$ cat config.mk
export PLATFORM = asap7
export DESIGN_NAME = pipelined_control_unit
export DESIGN_NICKNAME = d
export VERILOG_FILES = /design/src/rtl/pipelined_control_unit.sv
export SDC_FILE = /design/constraint.sdc
export NUM_CORES = 1
export LEC_CHECK = 0
export ABC_AREA = 1
export BUFFER_PORTS_ARGS = -buffer_cell BUFx2_ASAP7_75t_R
export CAP_MARGIN = 20
export CORE_MARGIN = 1.5
export CORE_UTILIZATION = 50
export CORNER = WC
export DETAILED_ROUTE_END_ITERATION = 10
export GPL_TIMING_DRIVEN = 1
export PLACE_DENSITY = 0.79
export SLEW_MARGIN = 25
export SYNTH_ARGS = -nofsm -noshare
export SYNTH_HDL_FRONTEND = slang
export SYNTH_SLANG_ARGS = --single-unit
$ cat constraint.sdc
# times in ps, capacitances in fF
create_clock -name clk -period 600 [get_ports clk]
set_input_delay 60 -clock clk [delete_from_list [all_inputs] [get_ports clk]]
set_output_delay 60 -clock clk [all_outputs]
set_load 5 [all_outputs]
$ cat src/rtl/pipelined_control_unit.sv
// RV32I control unit: combinational ID decode, control bundle carried through ID/EX, EX/MEM and MEM/WB registers.
// EX controls one cycle after ID, MemWriteM two, WB controls three; stall, flush or a taken EX branch/jump load a bubble into EX.
module pipelined_control_unit #(
    parameter int INSTR_WIDTH    = 32,
    parameter int ALU_CTRL_WIDTH = 4
) (
    input  logic                      clk,
    input  logic                      rst,
    input  logic [INSTR_WIDTH-1:0]    instr_i,
    input  logic                      stall_i,
    input  logic                      flush_i,
    input  logic                      zero_i,
    input  logic                      lt_i,
    input  logic                      ltu_i,
    output logic [2:0]                ImmSrcD_o,
    output logic [ALU_CTRL_WIDTH-1:0] ALUControlE_o,
    output logic                      ALUSrcAE_o,
    output logic                      ALUSrcBE_o,
    output logic [1:0]                PCSrcE_o,
    output logic [1:0]                ResultSrcE_o,
    output logic                      RegWriteM_o,
    output logic                      MemWriteM_o,
    output logic                      RegWriteW_o,
    output logic [1:0]                ResultSrcW_o,
    output logic                      IllegalE_o
);

    localparam logic [6:0] OP_R      = 7'b0110011;
    localparam logic [6:0] OP_IMM    = 7'b0010011;
    localparam logic [6:0] OP_LOAD   = 7'b0000011;
    localparam logic [6:0] OP_STORE  = 7'b0100011;
    localparam logic [6:0] OP_BRANCH = 7'b1100011;
    localparam logic [6:0] OP_JAL    = 7'b1101111;
    localparam logic [6:0] OP_JALR   = 7'b1100111;
    localparam logic [6:0] OP_LUI    = 7'b0110111;
    localparam logic [6:0] OP_AUIPC  = 7'b0010111;

    localparam logic [3:0] ALU_ADD  = 4'd0;
    localparam logic [3:0] ALU_SUB  = 4'd1;
    localparam logic [3:0] ALU_AND  = 4'd2;
    localparam logic [3:0] ALU_OR   = 4'd3;
    localparam logic [3:0] ALU_XOR  = 4'd4;
    localparam logic [3:0] ALU_SLT  = 4'd5;
    localparam logic [3:0] ALU_SLTU = 4'd6;
    localparam logic [3:0] ALU_SLL  = 4'd7;
    localparam logic [3:0] ALU_SRL  = 4'd8;
    localparam logic [3:0] ALU_SRA  = 4'd9;
    localparam logic [3:0] ALU_PASB = 4'd10;

    typedef struct packed {
        logic       reg_write;
        logic [1:0] result_src;
        logic       mem_write;
        logic [3:0] alu;
        logic       src_a;
        logic       src_b;
        logic       branch;
        logic       jump;
        logic       jalr;
        logic [2:0] funct3;
        logic       illegal;
    } ctrl_t;

    logic [6:0] opcode;
    logic [2:0] funct3;
    logic       f7_zero, f7_alt, alt_ok;
    logic [3:0] base_alu;
    logic       unused_instr;
    ctrl_t      dec;
    logic [2:0] imm_src;
    ctrl_t      ex_d, ex_q;
    logic       mem_reg_write_q, mem_mem_write_q, wb_reg_write_q;
    logic [1:0] mem_result_src_q, wb_result_src_q;
    logic       taken;
    logic [1:0] pc_src;

    assign opcode       = instr_i[6:0];
    assign funct3       = instr_i[14:12];
    assign f7_zero      = (instr_i[31:25] == 7'b0000000);
    assign f7_alt       = (instr_i[31:25] == 7'b0100000);
    assign alt_ok       = (funct3 == 3'b000) || (funct3 == 3'b101);
    assign unused_instr = ^{instr_i[24:15], instr_i[11:7]};

    always_comb begin
        base_alu = ALU_ADD;
        case (funct3)
            3'b001:  base_alu = ALU_SLL;
            3'b010:  base_alu = ALU_SLT;
            3'b011:  base_alu = ALU_SLTU;
            3'b100:  base_alu = ALU_XOR;
            3'b101:  base_alu = ALU_SRL;
            3'b110:  base_alu = ALU_OR;
            3'b111:  base_alu = ALU_AND;
            default: base_alu = ALU_ADD;
        endcase
    end

    always_comb begin
        dec        = '0;
        dec.funct3 = funct3;
        imm_src    = 3'b000;
        case (opcode)
            OP_R: begin
                dec.reg_write = 1'b1;
                dec.alu       = f7_alt ? ((funct3 == 3'b000) ? ALU_SUB : ALU_SRA) : base_alu;
                dec.illegal   = !(f7_zero || (f7_alt && alt_ok));
            end
            OP_IMM: begin
                dec.reg_write = 1'b1;
                dec.src_b     = 1'b1;
                dec.alu       = base_alu;
                // Only the shift-immediates carry a func7 field.
                if (funct3 == 3'b001) begin
                    dec.illegal = !f7_zero;
                end else if (funct3 == 3'b101) begin
                    dec.alu     = f7_alt ? ALU_SRA : ALU_SRL;
                    dec.illegal = !(f7_zero || f7_alt);
                end
            end
            OP_LOAD: begin
                dec.reg_write  = 1'b1;
                dec.result_src = 2'b01;
                dec.src_b      = 1'b1;
                dec.illegal    = (funct3 != 3'b010);
            end
            OP_STORE: begin
                dec.mem_write = 1'b1;
                dec.src_b     = 1'b1;
                dec.illegal   = (funct3 != 3'b010);
                imm_src       = 3'b001;
            end
            OP_BRANCH: begin
                dec.branch  = 1'b1;
                dec.alu     = ALU_SUB;
                dec.illegal = (funct3[2:1] == 2'b01);
                imm_src     = 3'b010;
            end
            OP_JAL: begin
                dec.reg_write  = 1'b1;
                dec.result_src = 2'b10;
                dec.jump       = 1'b1;
                imm_src        = 3'b100;
            end
            OP_JALR: begin
                dec.reg_write  = 1'b1;
                dec.result_src = 2'b10;
                dec.src_b      = 1'b1;
                dec.jalr       = 1'b1;
                dec.illegal    = (funct3 != 3'b000);
            end
            OP_LUI: begin
                dec.reg_write = 1'b1;
                dec.src_b     = 1'b1;
                dec.alu       = ALU_PASB;
                imm_src       = 3'b011;
            end
            OP_AUIPC: begin
                dec.reg_write = 1'b1;
                dec.src_a     = 1'b1;
                dec.src_b     = 1'b1;
                imm_src       = 3'b011;
            end
            default: dec.illegal = 1'b1;
        endcase
    end

    always_comb begin
        taken = 1'b0;
        case (ex_q.funct3)
            3'b000:  taken = zero_i;
            3'b001:  taken = !zero_i;
            3'b100:  taken = lt_i;
            3'b101:  taken = !lt_i;
            3'b110:  taken = ltu_i;
            3'b111:  taken = !ltu_i;
            default: taken = 1'b0;
        endcase
        pc_src = 2'b00;
        if (ex_q.jump) begin
            pc_src = 2'b01;
        end else if (ex_q.jalr) begin
            pc_src = 2'b10;
        end else if (ex_q.branch && taken) begin
            pc_src = 2'b01;
        end
    end

    // An illegal instruction enters EX as a bubble that only flags itself.
    always_comb begin
        ex_d = dec;
        if (stall_i || flush_i || (pc_src != 2'b00)) begin
            ex_d = '0;
        end else if (dec.illegal) begin
            ex_d         = '0;
            ex_d.illegal = 1'b1;
        end
    end

    always_ff @(posedge clk) begin
        if (rst) begin
            ex_q             <= '0;
            mem_reg_write_q  <= 1'b0;
            mem_mem_write_q  <= 1'b0;
            mem_result_src_q <= 2'b00;
            wb_reg_write_q   <= 1'b0;
            wb_result_src_q  <= 2'b00;
        end else begin
            ex_q             <= ex_d;
            mem_reg_write_q  <= ex_q.reg_write;
            mem_mem_write_q  <= ex_q.mem_write;
            mem_result_src_q <= ex_q.result_src;
            wb_reg_write_q   <= mem_reg_write_q;
            wb_result_src_q  <= mem_result_src_q;
        end
    end

    assign ImmSrcD_o     = imm_src;
    assign ALUControlE_o = ALU_CTRL_WIDTH'(ex_q.alu);
    assign ALUSrcAE_o    = ex_q.src_a;
    assign ALUSrcBE_o    = ex_q.src_b;
    assign PCSrcE_o      = pc_src;
    assign ResultSrcE_o  = ex_q.result_src;
    assign RegWriteM_o   = mem_reg_write_q;
    assign MemWriteM_o   = mem_mem_write_q;
    assign RegWriteW_o   = wb_reg_write_q;
    assign ResultSrcW_o  = wb_result_src_q;
    assign IllegalE_o    = ex_q.illegal;

endmodule

* Word-level counts from Yosys, hierarchy flattened *
Cells that the tools add are included.

word-level totals
  flip-flop bits (word level) = 24
  bits of input ports = 39
  bits in read-only memories = 0
  latch bits = 0
  bits in writable memories = 0
  output and inout bits = 19
  memories kept = 0

operators by class
  divide/modulo/power cells = 0
  multiply operators = 0
  order comparisons = 0
  eq/ne operators = 24
  muxes and demuxes = 24
  add/sub/neg operators = 0
  shift-type cells = 0
  reduce and logical (&&, ||, !) cells = 26
  bitwise logic cells = 0

operators with widths
  operator                                                                 number
  7-bit by 6-bit equality test with 1-bit output, second input constant    4
  4-bit case mux with 7 select lines                                       1
  3-bit equality test, second input constant                               8
  7-bit equality test, second input constant                               3
  4-bit two-way mux                                                        4
  4-bit case mux with 4 select lines                                       1
  7-bit by 5-bit equality test with 1-bit output, second input constant    2
  1-bit two-way mux                                                        12
  1-bit case mux with 6 select lines                                       2
  3-bit case mux with 4 select lines                                       1
  2-bit OR reduction                                                       4
  7-bit by 2-bit equality test with 1-bit output, second input constant    1
  7-bit zero test                                                          1
  7-bit OR reduction                                                       1
  3-bit by 1-bit equality test with 1-bit output, second input constant    2
  3-bit by 2-bit equality test with 1-bit output, second input constant    2
  1-bit zero test                                                          6
  3-bit zero test                                                          2
  3-bit OR reduction                                                       2
  6-bit OR reduction                                                       1
  1-bit logical OR                                                         5
  2-bit two-way mux                                                        2
  2-bit case mux with 2 select lines                                       1
  3-bit by 2-bit inequality test with 1-bit output, second input constant  1
  other kinds (4)                                                          5

* Logic depth before layout (Yosys ltp) *
Gate-level depths: netlist (run 1).

  word-level depth = 9
  gate-level depth with buffers = 10
  depth with buffers taken out = 9

* Worst setup path before layout (run 1) *
No wires, ideal clock.

  path kind = reg-to-reg
  start point = reg ex_q[3] in the netlist's numbering
  end point = reg ex_q[5] in the netlist's numbering
  stages on the path, launching flop included = 10
  buffers on the path = 1
  clock period less this slack = 404.6 ps
  arrival time = 394.0 ps
  slack = 195.4 ps
  cells stage by stage = DFFHQNx1 NAND2x1 NAND2x1 AOI21x1 AOI21x1 OAI21x1 NOR2x2 BUFx12f NAND3x2 NOR2x2

between the ends
  longest elaborated chain between the ends = 9
  elaborated cells on any way between the ends = 14
  classes of those cells = eq/ne: 5; mux: 4; reduce/logical: 5

ends and longest elaborated chain
  element                                            line  source
  from (decl)                                        71    ctrl_t ex_d, ex_q;
  from (signal assigned)                             201   ex_q <= '0;
  from (signal assigned)                             208   ex_q <= ex_d;
  3-bit equality test, or another cell as far along  169   case (ex_q.funct3)
  1-bit case mux with 6 select lines *               169
  1-bit logical AND *                                183   end else if (ex_q.branch && taken) begin
  1-bit two-way mux *                                183
  2-bit two-way mux *                                181   end else if (ex_q.jalr) begin
  2-bit two-way mux *                                179   if (ex_q.jump) begin
  named net PCSrcE_o[0]                              19    output logic [1:0] PCSrcE_o,
  2-bit nonzero test *                               191   if (stall_i || flush_i || (pc_src != 2'b00)) begin
  1-bit logical OR *                                 191
  3-bit OR reduction (no line) *                     --

Mark *: on every way through the listed nets, which the timed path passes. The rest lies on a longest branch.
A chain may end at the register's enable or synchronous reset.

* Final worst setup path (run 1) *
  start point = reg ex_q[3] in the netlist's numbering
  end point = out PCSrcE_o[0]

between the ends
  longest elaborated chain between the ends = 6
  elaborated cells on any way between the ends = 11
  classes of those cells = eq/ne: 5; mux: 4; reduce/logical: 2

ends and longest elaborated chain
  element                                            line
  3-bit equality test, or another cell as far along  169
  1-bit case mux with 6 select lines *               169
  1-bit logical AND *                                183
  1-bit two-way mux *                                183
  2-bit two-way mux *                                181
  2-bit two-way mux *                                179
  to (decl)                                          19

Every way passes the cells marked *; elsewhere a longest branch is shown, timed or not.

==> results.yml, run 1 <==
critical_path:
  slowest_delay_ps: 111
  reg2reg_setup_slack_ps: 193
  cp_max_fo: 3
  crit_chain: "NAND2x1, NAND2x1, AOI21x1, AOI21x1, OAI21x1, BUFx2"
  cp_slowest_cell: "DFFHQNx1"
  arrival_ps: 370
  critical_path_buf_inv_count: 1
  worst-path-stages: 6
  r2r-start: "ex_q[3]"
  rr_endpoint: "ALUControlE_o[2]"
  worstSetupStartpointType: "register"
  required_ps: 540
  crit_family: "flip-flops"
  crit_path_end_kind: "primary output"
  r2r_cells: 8
  crit_type: "register to primary output"
global_route:
  grt_max_degree: 13
  grt-ovfl-total: 0
  grt_pass1_vias: 1363
  grt_first_pass_wirelength_um: 579
  grt_use_total_pct: 4.42
route:
  via_per_inst: 5.15
  wl_um: 329
  vias: 1335
  initialDrtViolationCount: 25
  route.detailed.drc: 0
  routedWlPerCell_um: 1.27
  drt-pass1-iter-count: 2
  ant_nets: 0
synth:
  syn-mean-instance-area_um2: 0.130
  synth_ff_type: "DFFHQNx1"
  ys_seq_area_share_pct: 30.3
  synth.cell_area_um2: 23.1
  syn_inst: 178
  synth_cell_types: 30
  ys_warn_count: 1
  yosys_register_bits: 24
  synthArstFlopShare_pct: 0
  syn-num-nets: 217
layout:
  diodes: 0
  layout_common_cells: "BUFx2 (45), INVx1 (29), DFFHQNx1 (24)"
  layout-drive-gt1-share_pct: 41.7
  final_common_cell: "BUFx2"
  syn_to_final_growth_pct: 14.4
  final_nets: 252
placement:
  pre_cts_ws_ps: 162
  place.gp.congestion: 0.525
  portBuffers: 42
  dp_hpwl_um: 294
timing:
  finalCriticalPeriod_ps: 430
  fin_tns_setup_ps: 0
  tightest_slew_ps: 122
  grt_setup_unrepaired: "no"
  relSlewSlack_pct: 61.7
  clock.fmax_mhz: 2330
  drv_slew: 0
  setup_viol_count_final: 0
  finalCritPeriodShare_pct: 71.6
  setup_ws_ps: 170
  finClkSkew_ps: 8.19
  whs_ps: 15.6
  finalHoldViolCount: 0
clocking:
  post-cts-setup-buffers: 0
  clkSlewWorstSetupHoldPaths_ps: 57
  root_buffer: "BUFx2"
  htreeDepth: 1
  cts_max_path_buffers: 2
  holdBufCountCts: 0
  cts_tree: "done"
  cts_made_buffers: 3
  cts_resized: 0
  clkLatencyLatePin_ps: 70
  cts.sinks: 24
power_and_ir_drop:
  cellPowerDensity_nw_per_um2: 2340
  power_leakage_nw: 320
  ir_drop_mv: 0.775
  p_total_uw: 61.8
job:
  maxCapViolations: 0
floorplanning:
  rows: 24
  die_width_um: 9.80
  initial_utilization_pct: 52.8
  ios: 58
  fp.dieArea_um2: 96.0
  core_um2: 43.7
  die_height_um: 9.80
status:
  outcome: "finished clean"
worst_hold_path:
  holdPathEnd: "RegWriteW_o"
  min_path_cells: 2
  holdCritStartpoint: "rst"
  hp-class: "input port to register"
==> routing by layer <==
metal	routed length, um	part of all wire (%)	up-vias	GRT usage, %
M4	33	10	20	2.16
M5	22	6.7	0	2.11
M3	145	44	51	8.10
M1	-	-	609	-
M2	128	39	655	9.27
M7	0	0	-	0
M6	0	0	0	0
==> final cells by class <==
| class | instances | area, um2 |
|---|---|---|
| repair buffers | 42 | 3.06 |
| flip-flops and latches | 24 | 7.00 |
| multi-input cells | 107 | 13.1 |
| clock buffers | 3 | 0.219 |
| inverters | 35 | 1.63 |
| well taps | 48 | 1.40 |
| fillers | 256 | 17.3 |
==> power breakdown <==
part           internal [mW]  switching (mW)  total, mW
registers             0.0371       0.0000392     0.0372
logic                0.00397         0.00665     0.0109
clock network        0.00407         0.00966     0.0137
==> worst max path at each step <==
stage	start	end	slack (ps)
after floorplan	ex_q[3]	ex_q[5]	195
after global placement	instr_i[1]	ALUControlE_o[1]	164
after detailed placement	instr_i[1]	ALUControlE_o[2]	162
after CTS	ex_q[3]	PCSrcE_o[0]	166
after global routing	ex_q[3]	PCSrcE_o[0]	150
final	ex_q[3]	PCSrcE_o[0]	170
==> stage by stage <==
step | instance area, um2 | cells | utilization, %
after detailed placement | 26.2 | 256 | 59.9
after global routing | 26.4 | 259 | 60.4
after global placement | 26.2 | 256 | 59.9
final | 26.4 | 259 | 60.4
after floorplan | 23.1 | 178 | -
after CTS | 26.4 | 259 | 60.4
==> synthesized netlist by cell type (3+ instances only) <==
| master | count | share of area [%] |
|---|---|---|
| AND2x2 | 3 | 1.1 |
| AND3x1 | 7 | 2.6 |
| AND3x4 | 6 | 5.3 |
| AO21x1 | 10 | 3.8 |
| AOI21x1 | 4 | 2.0 |
| BUFx2 | 7 | 2.2 |
| DFFHQNx1 | 24 | 30 |
| INVx1 | 29 | 5.5 |
| INVx2 | 5 | 1.3 |
| NAND2x1 | 10 | 3.8 |
| NAND2x2 | 5 | 3.2 |
| NAND3x1 | 4 | 2.8 |
| NAND3x2 | 5 | 6.3 |
| NOR2x1 | 21 | 7.9 |
| NOR2x2 | 11 | 6.9 |
| NOR3x1 | 3 | 2.1 |
| OAI21x1 | 4 | 2.0 |
| OR3x1 | 3 | 1.1 |
==> worst register-to-register path: stages, from the launching register on <==
cell	delay, ps
DFFHQNx1	111
NAND2x1	45
NAND2x1	22
AOI21x1	21
AOI21x1	18
OAI21x1	31
NOR2x2	58
NAND3x2	72
NOR2x2	25
==> flip-flops by register name (all words and copies together), names as in the netlist <==
signal            flops
ResultSrcW_o          2
IllegalE_o            1
RegWriteM_o           1
RegWriteW_o           1
ALUSrcAE_o            1
ALUSrcBE_o            1
ALUControlE_o         4
ex_q                  8
mem_result_src_q      2
ResultSrcE_o          2
MemWriteM_o           1
==> cells by family after synthesis <==
kind of cell	after synthesis	synth area share (%)
simple gates	84	46.1
compound gates	22	10.0
buf+inv	47	12.9
flops	24	30.3
xor+xnor	1	0.694
(Power assumes the default switching activity.)
==> run 2: changes to the inputs <==
clock period = 430 ps   (was 600 ps; I/O delays follow)
==> run 2 against run 1 <==
Against the previous run: critical path depth unchanged; final area is 1.3% higher; highest routed layer unchanged; largest power group unchanged; core utilization grew 0.77 points; critical path type unchanged; largest cell class unchanged.
==> results.yml, run 2 (same netlist as run 1, synthesis figures left out) <==
timing:
  setup_viol_count_final: 0
  finalHoldViolCount: 0
  tightest_slew_ps: 123
  finClkSkew_ps: 7.61
  fin_tns_setup_ps: 0
  finalCritPeriodShare_pct: 95.0
  finalCriticalPeriod_ps: 409
  clock.fmax_mhz: 2450
  grt_setup_unrepaired: "no"
  relSlewSlack_pct: 61.4
  drv_slew: 0
clocking:
  clkSlewWorstSetupHoldPaths_ps: 60
  htreeDepth: 1
  root_buffer: "BUFx2"
  cts_tree: "done"
  clkLatencyLatePin_ps: 71
  cts.sinks: 24
  cts_max_path_buffers: 2
  cts_made_buffers: 3
layout:
  final_nets: 255
  diodes: 0
  largest_register_ff_count: 8
  ff_latch_area_um2: 7.00
  final_common_cell: "BUFx2"
  syn_to_final_growth_pct: 15.8
  layout_common_cells: "BUFx2 (48), INVx1 (29), DFFHQNx1 (24)"
  fillers: 263
  fin_util_pct: 61.2
  layout-drive-gt1-share_pct: 42.8
  regMostFlops: "ex_q"
  multiInputGateArea_um2: 13.1
critical_path:
  rr_endpoint: "ALUControlE_o[1]"
  r2r_cells: 7
  crit_path_end_kind: "primary output"
  worstSetupStartpointType: "register"
  required_ps: 387
  cp_slowest_cell: "DFFHQNx1"
  crit_chain: "NAND2x1, NAND2x1, AOI21x1, AOI21x1, OAI21x1, BUFx2"
  reg2reg_setup_slack_ps: 29
  slowest_delay_ps: 107
  crit_type: "register to primary output"
  arrival_ps: 366
  cp_max_fo: 3
  r2r-start: "ex_q[1]"
floorplanning:
  initial_utilization_pct: 52.8
  die_width_um: 9.80
  die_height_um: 9.80
  fp.dieArea_um2: 96.0
  ios: 58
  rows: 24
  core_um2: 43.7
placement:
  place.gp.congestion: 0.523
  portBuffers: 42
  dp_hpwl_um: 303
route:
  m4WireLength_um: 33
  vias: 1384
  routedWlPerCell_um: 1.28
  top_layer: "M5"
  via_per_inst: 5.26
  wl_m2_um: 131
  route.detailed.drc: 0
  ant_nets: 0
  wl_um: 337
  wl_m3_um: 147
  drt-pass1-iter-count: 2
  initialDrtViolationCount: 35
power_and_ir_drop:
  power_leakage_nw: 326
  cellPowerDensity_nw_per_um2: 3380
  ir_drop_mv: 0.978
worst_hold_path:
  holdPathEnd: "RegWriteM_o"
  hp-class: "input port to register"
  min_path_cells: 3
  holdCritStartpoint: "rst"
job:
  maxCapViolations: 0
global_route:
  grt_max_degree: 14
  grt-ovfl-total: 0
  grt_first_pass_wirelength_um: 597
  grt_pass1_vias: 1402
  grt_use_total_pct: 4.60
status:
  outcome: "finished clean"
-- run 2: changes by cell type in the layout (fill, tap and decap cells not counted) --
cell	before	now
BUFx2	45	48
BUFx4f	0	1
-- run 2: layout make-up --
type                            count  share of cell area (%)
Clock buffer                        4                    1.25
Inverter                           35                    6.10
Multi-Input combinational cell    107                    49.0
Sequential cell                    24                    26.1
Tap cell                           48                    5.23
Timing Repair Buffer               45                    12.3
-- run 2: worst max path at each step --
stage	slack (ps)	to	cells past startpoint	from
after floorplan	25	ex_q[5]	9	ex_q[3]
after global placement	10	ALUControlE_o[1]	10	instr_i[1]
after detailed placement	7	ALUControlE_o[2]	10	instr_i[1]
after CTS	11	PCSrcE_o[0]	6	ex_q[3]
after global routing	7	PCSrcE_o[0]	6	ex_q[3]
final	21	PCSrcE_o[0]	6	ex_q[3]
-- run 2: timing repair --
item / CTS / global route
hold buffers: 1 / 0
setup endpoints to repair: 0 / 1
resized for setup: 0 / 0
setup buffers: 0 / 1
endpoints found under the hold margin: 7 / 0
-- run 2: critical path, delay by kind of cell (launching register included) --
kind	cells	cell delay, ps
AOI/OAI and AO/OA	3	70
buffers and inverters	1	52
DFF	1	107
and+or+nand+nor	2	64
-- run 2: per-layer routing --
| metal | vias to the layer above | global-route usage [%] |
|---|---|---|
| M2 | 681 | 9.73 |
| M1 | 616 | - |
| M3 | 65 | 8.54 |
| M6 | 0 | 0 |
| M4 | 22 | 2.00 |
| M5 | 0 | 2.24 |
| M7 | - | 0 |
-- run 2: report_power, final --
group          switching (mW)  internal (mW)
Clock                  0.0144        0.00893
Sequential          0.0000537         0.0517
Combinational         0.00935        0.00565
Total                  0.0238         0.0663
-- run 2: metrics by stage --
stage / hold slack, ps / power (mW) / std cells / instance area, um2 / setup WS (ps)
finish: 19.7 / 0.0904 / 263 / 26.8 / 21.5
detailed placement: 72.3 / 0.0694 / 257 / 26.3 / 7.16
CTS: 19.2 / 0.0911 / 262 / 26.7 / 11.3
global placement: 71.9 / 0.0692 / 257 / 26.3 / 10.2
global route: 15.1 / 0.0935 / 263 / 26.8 / 6.75
floorplan: 63.0 / 0.0656 / 178 / 23.1 / 25.4
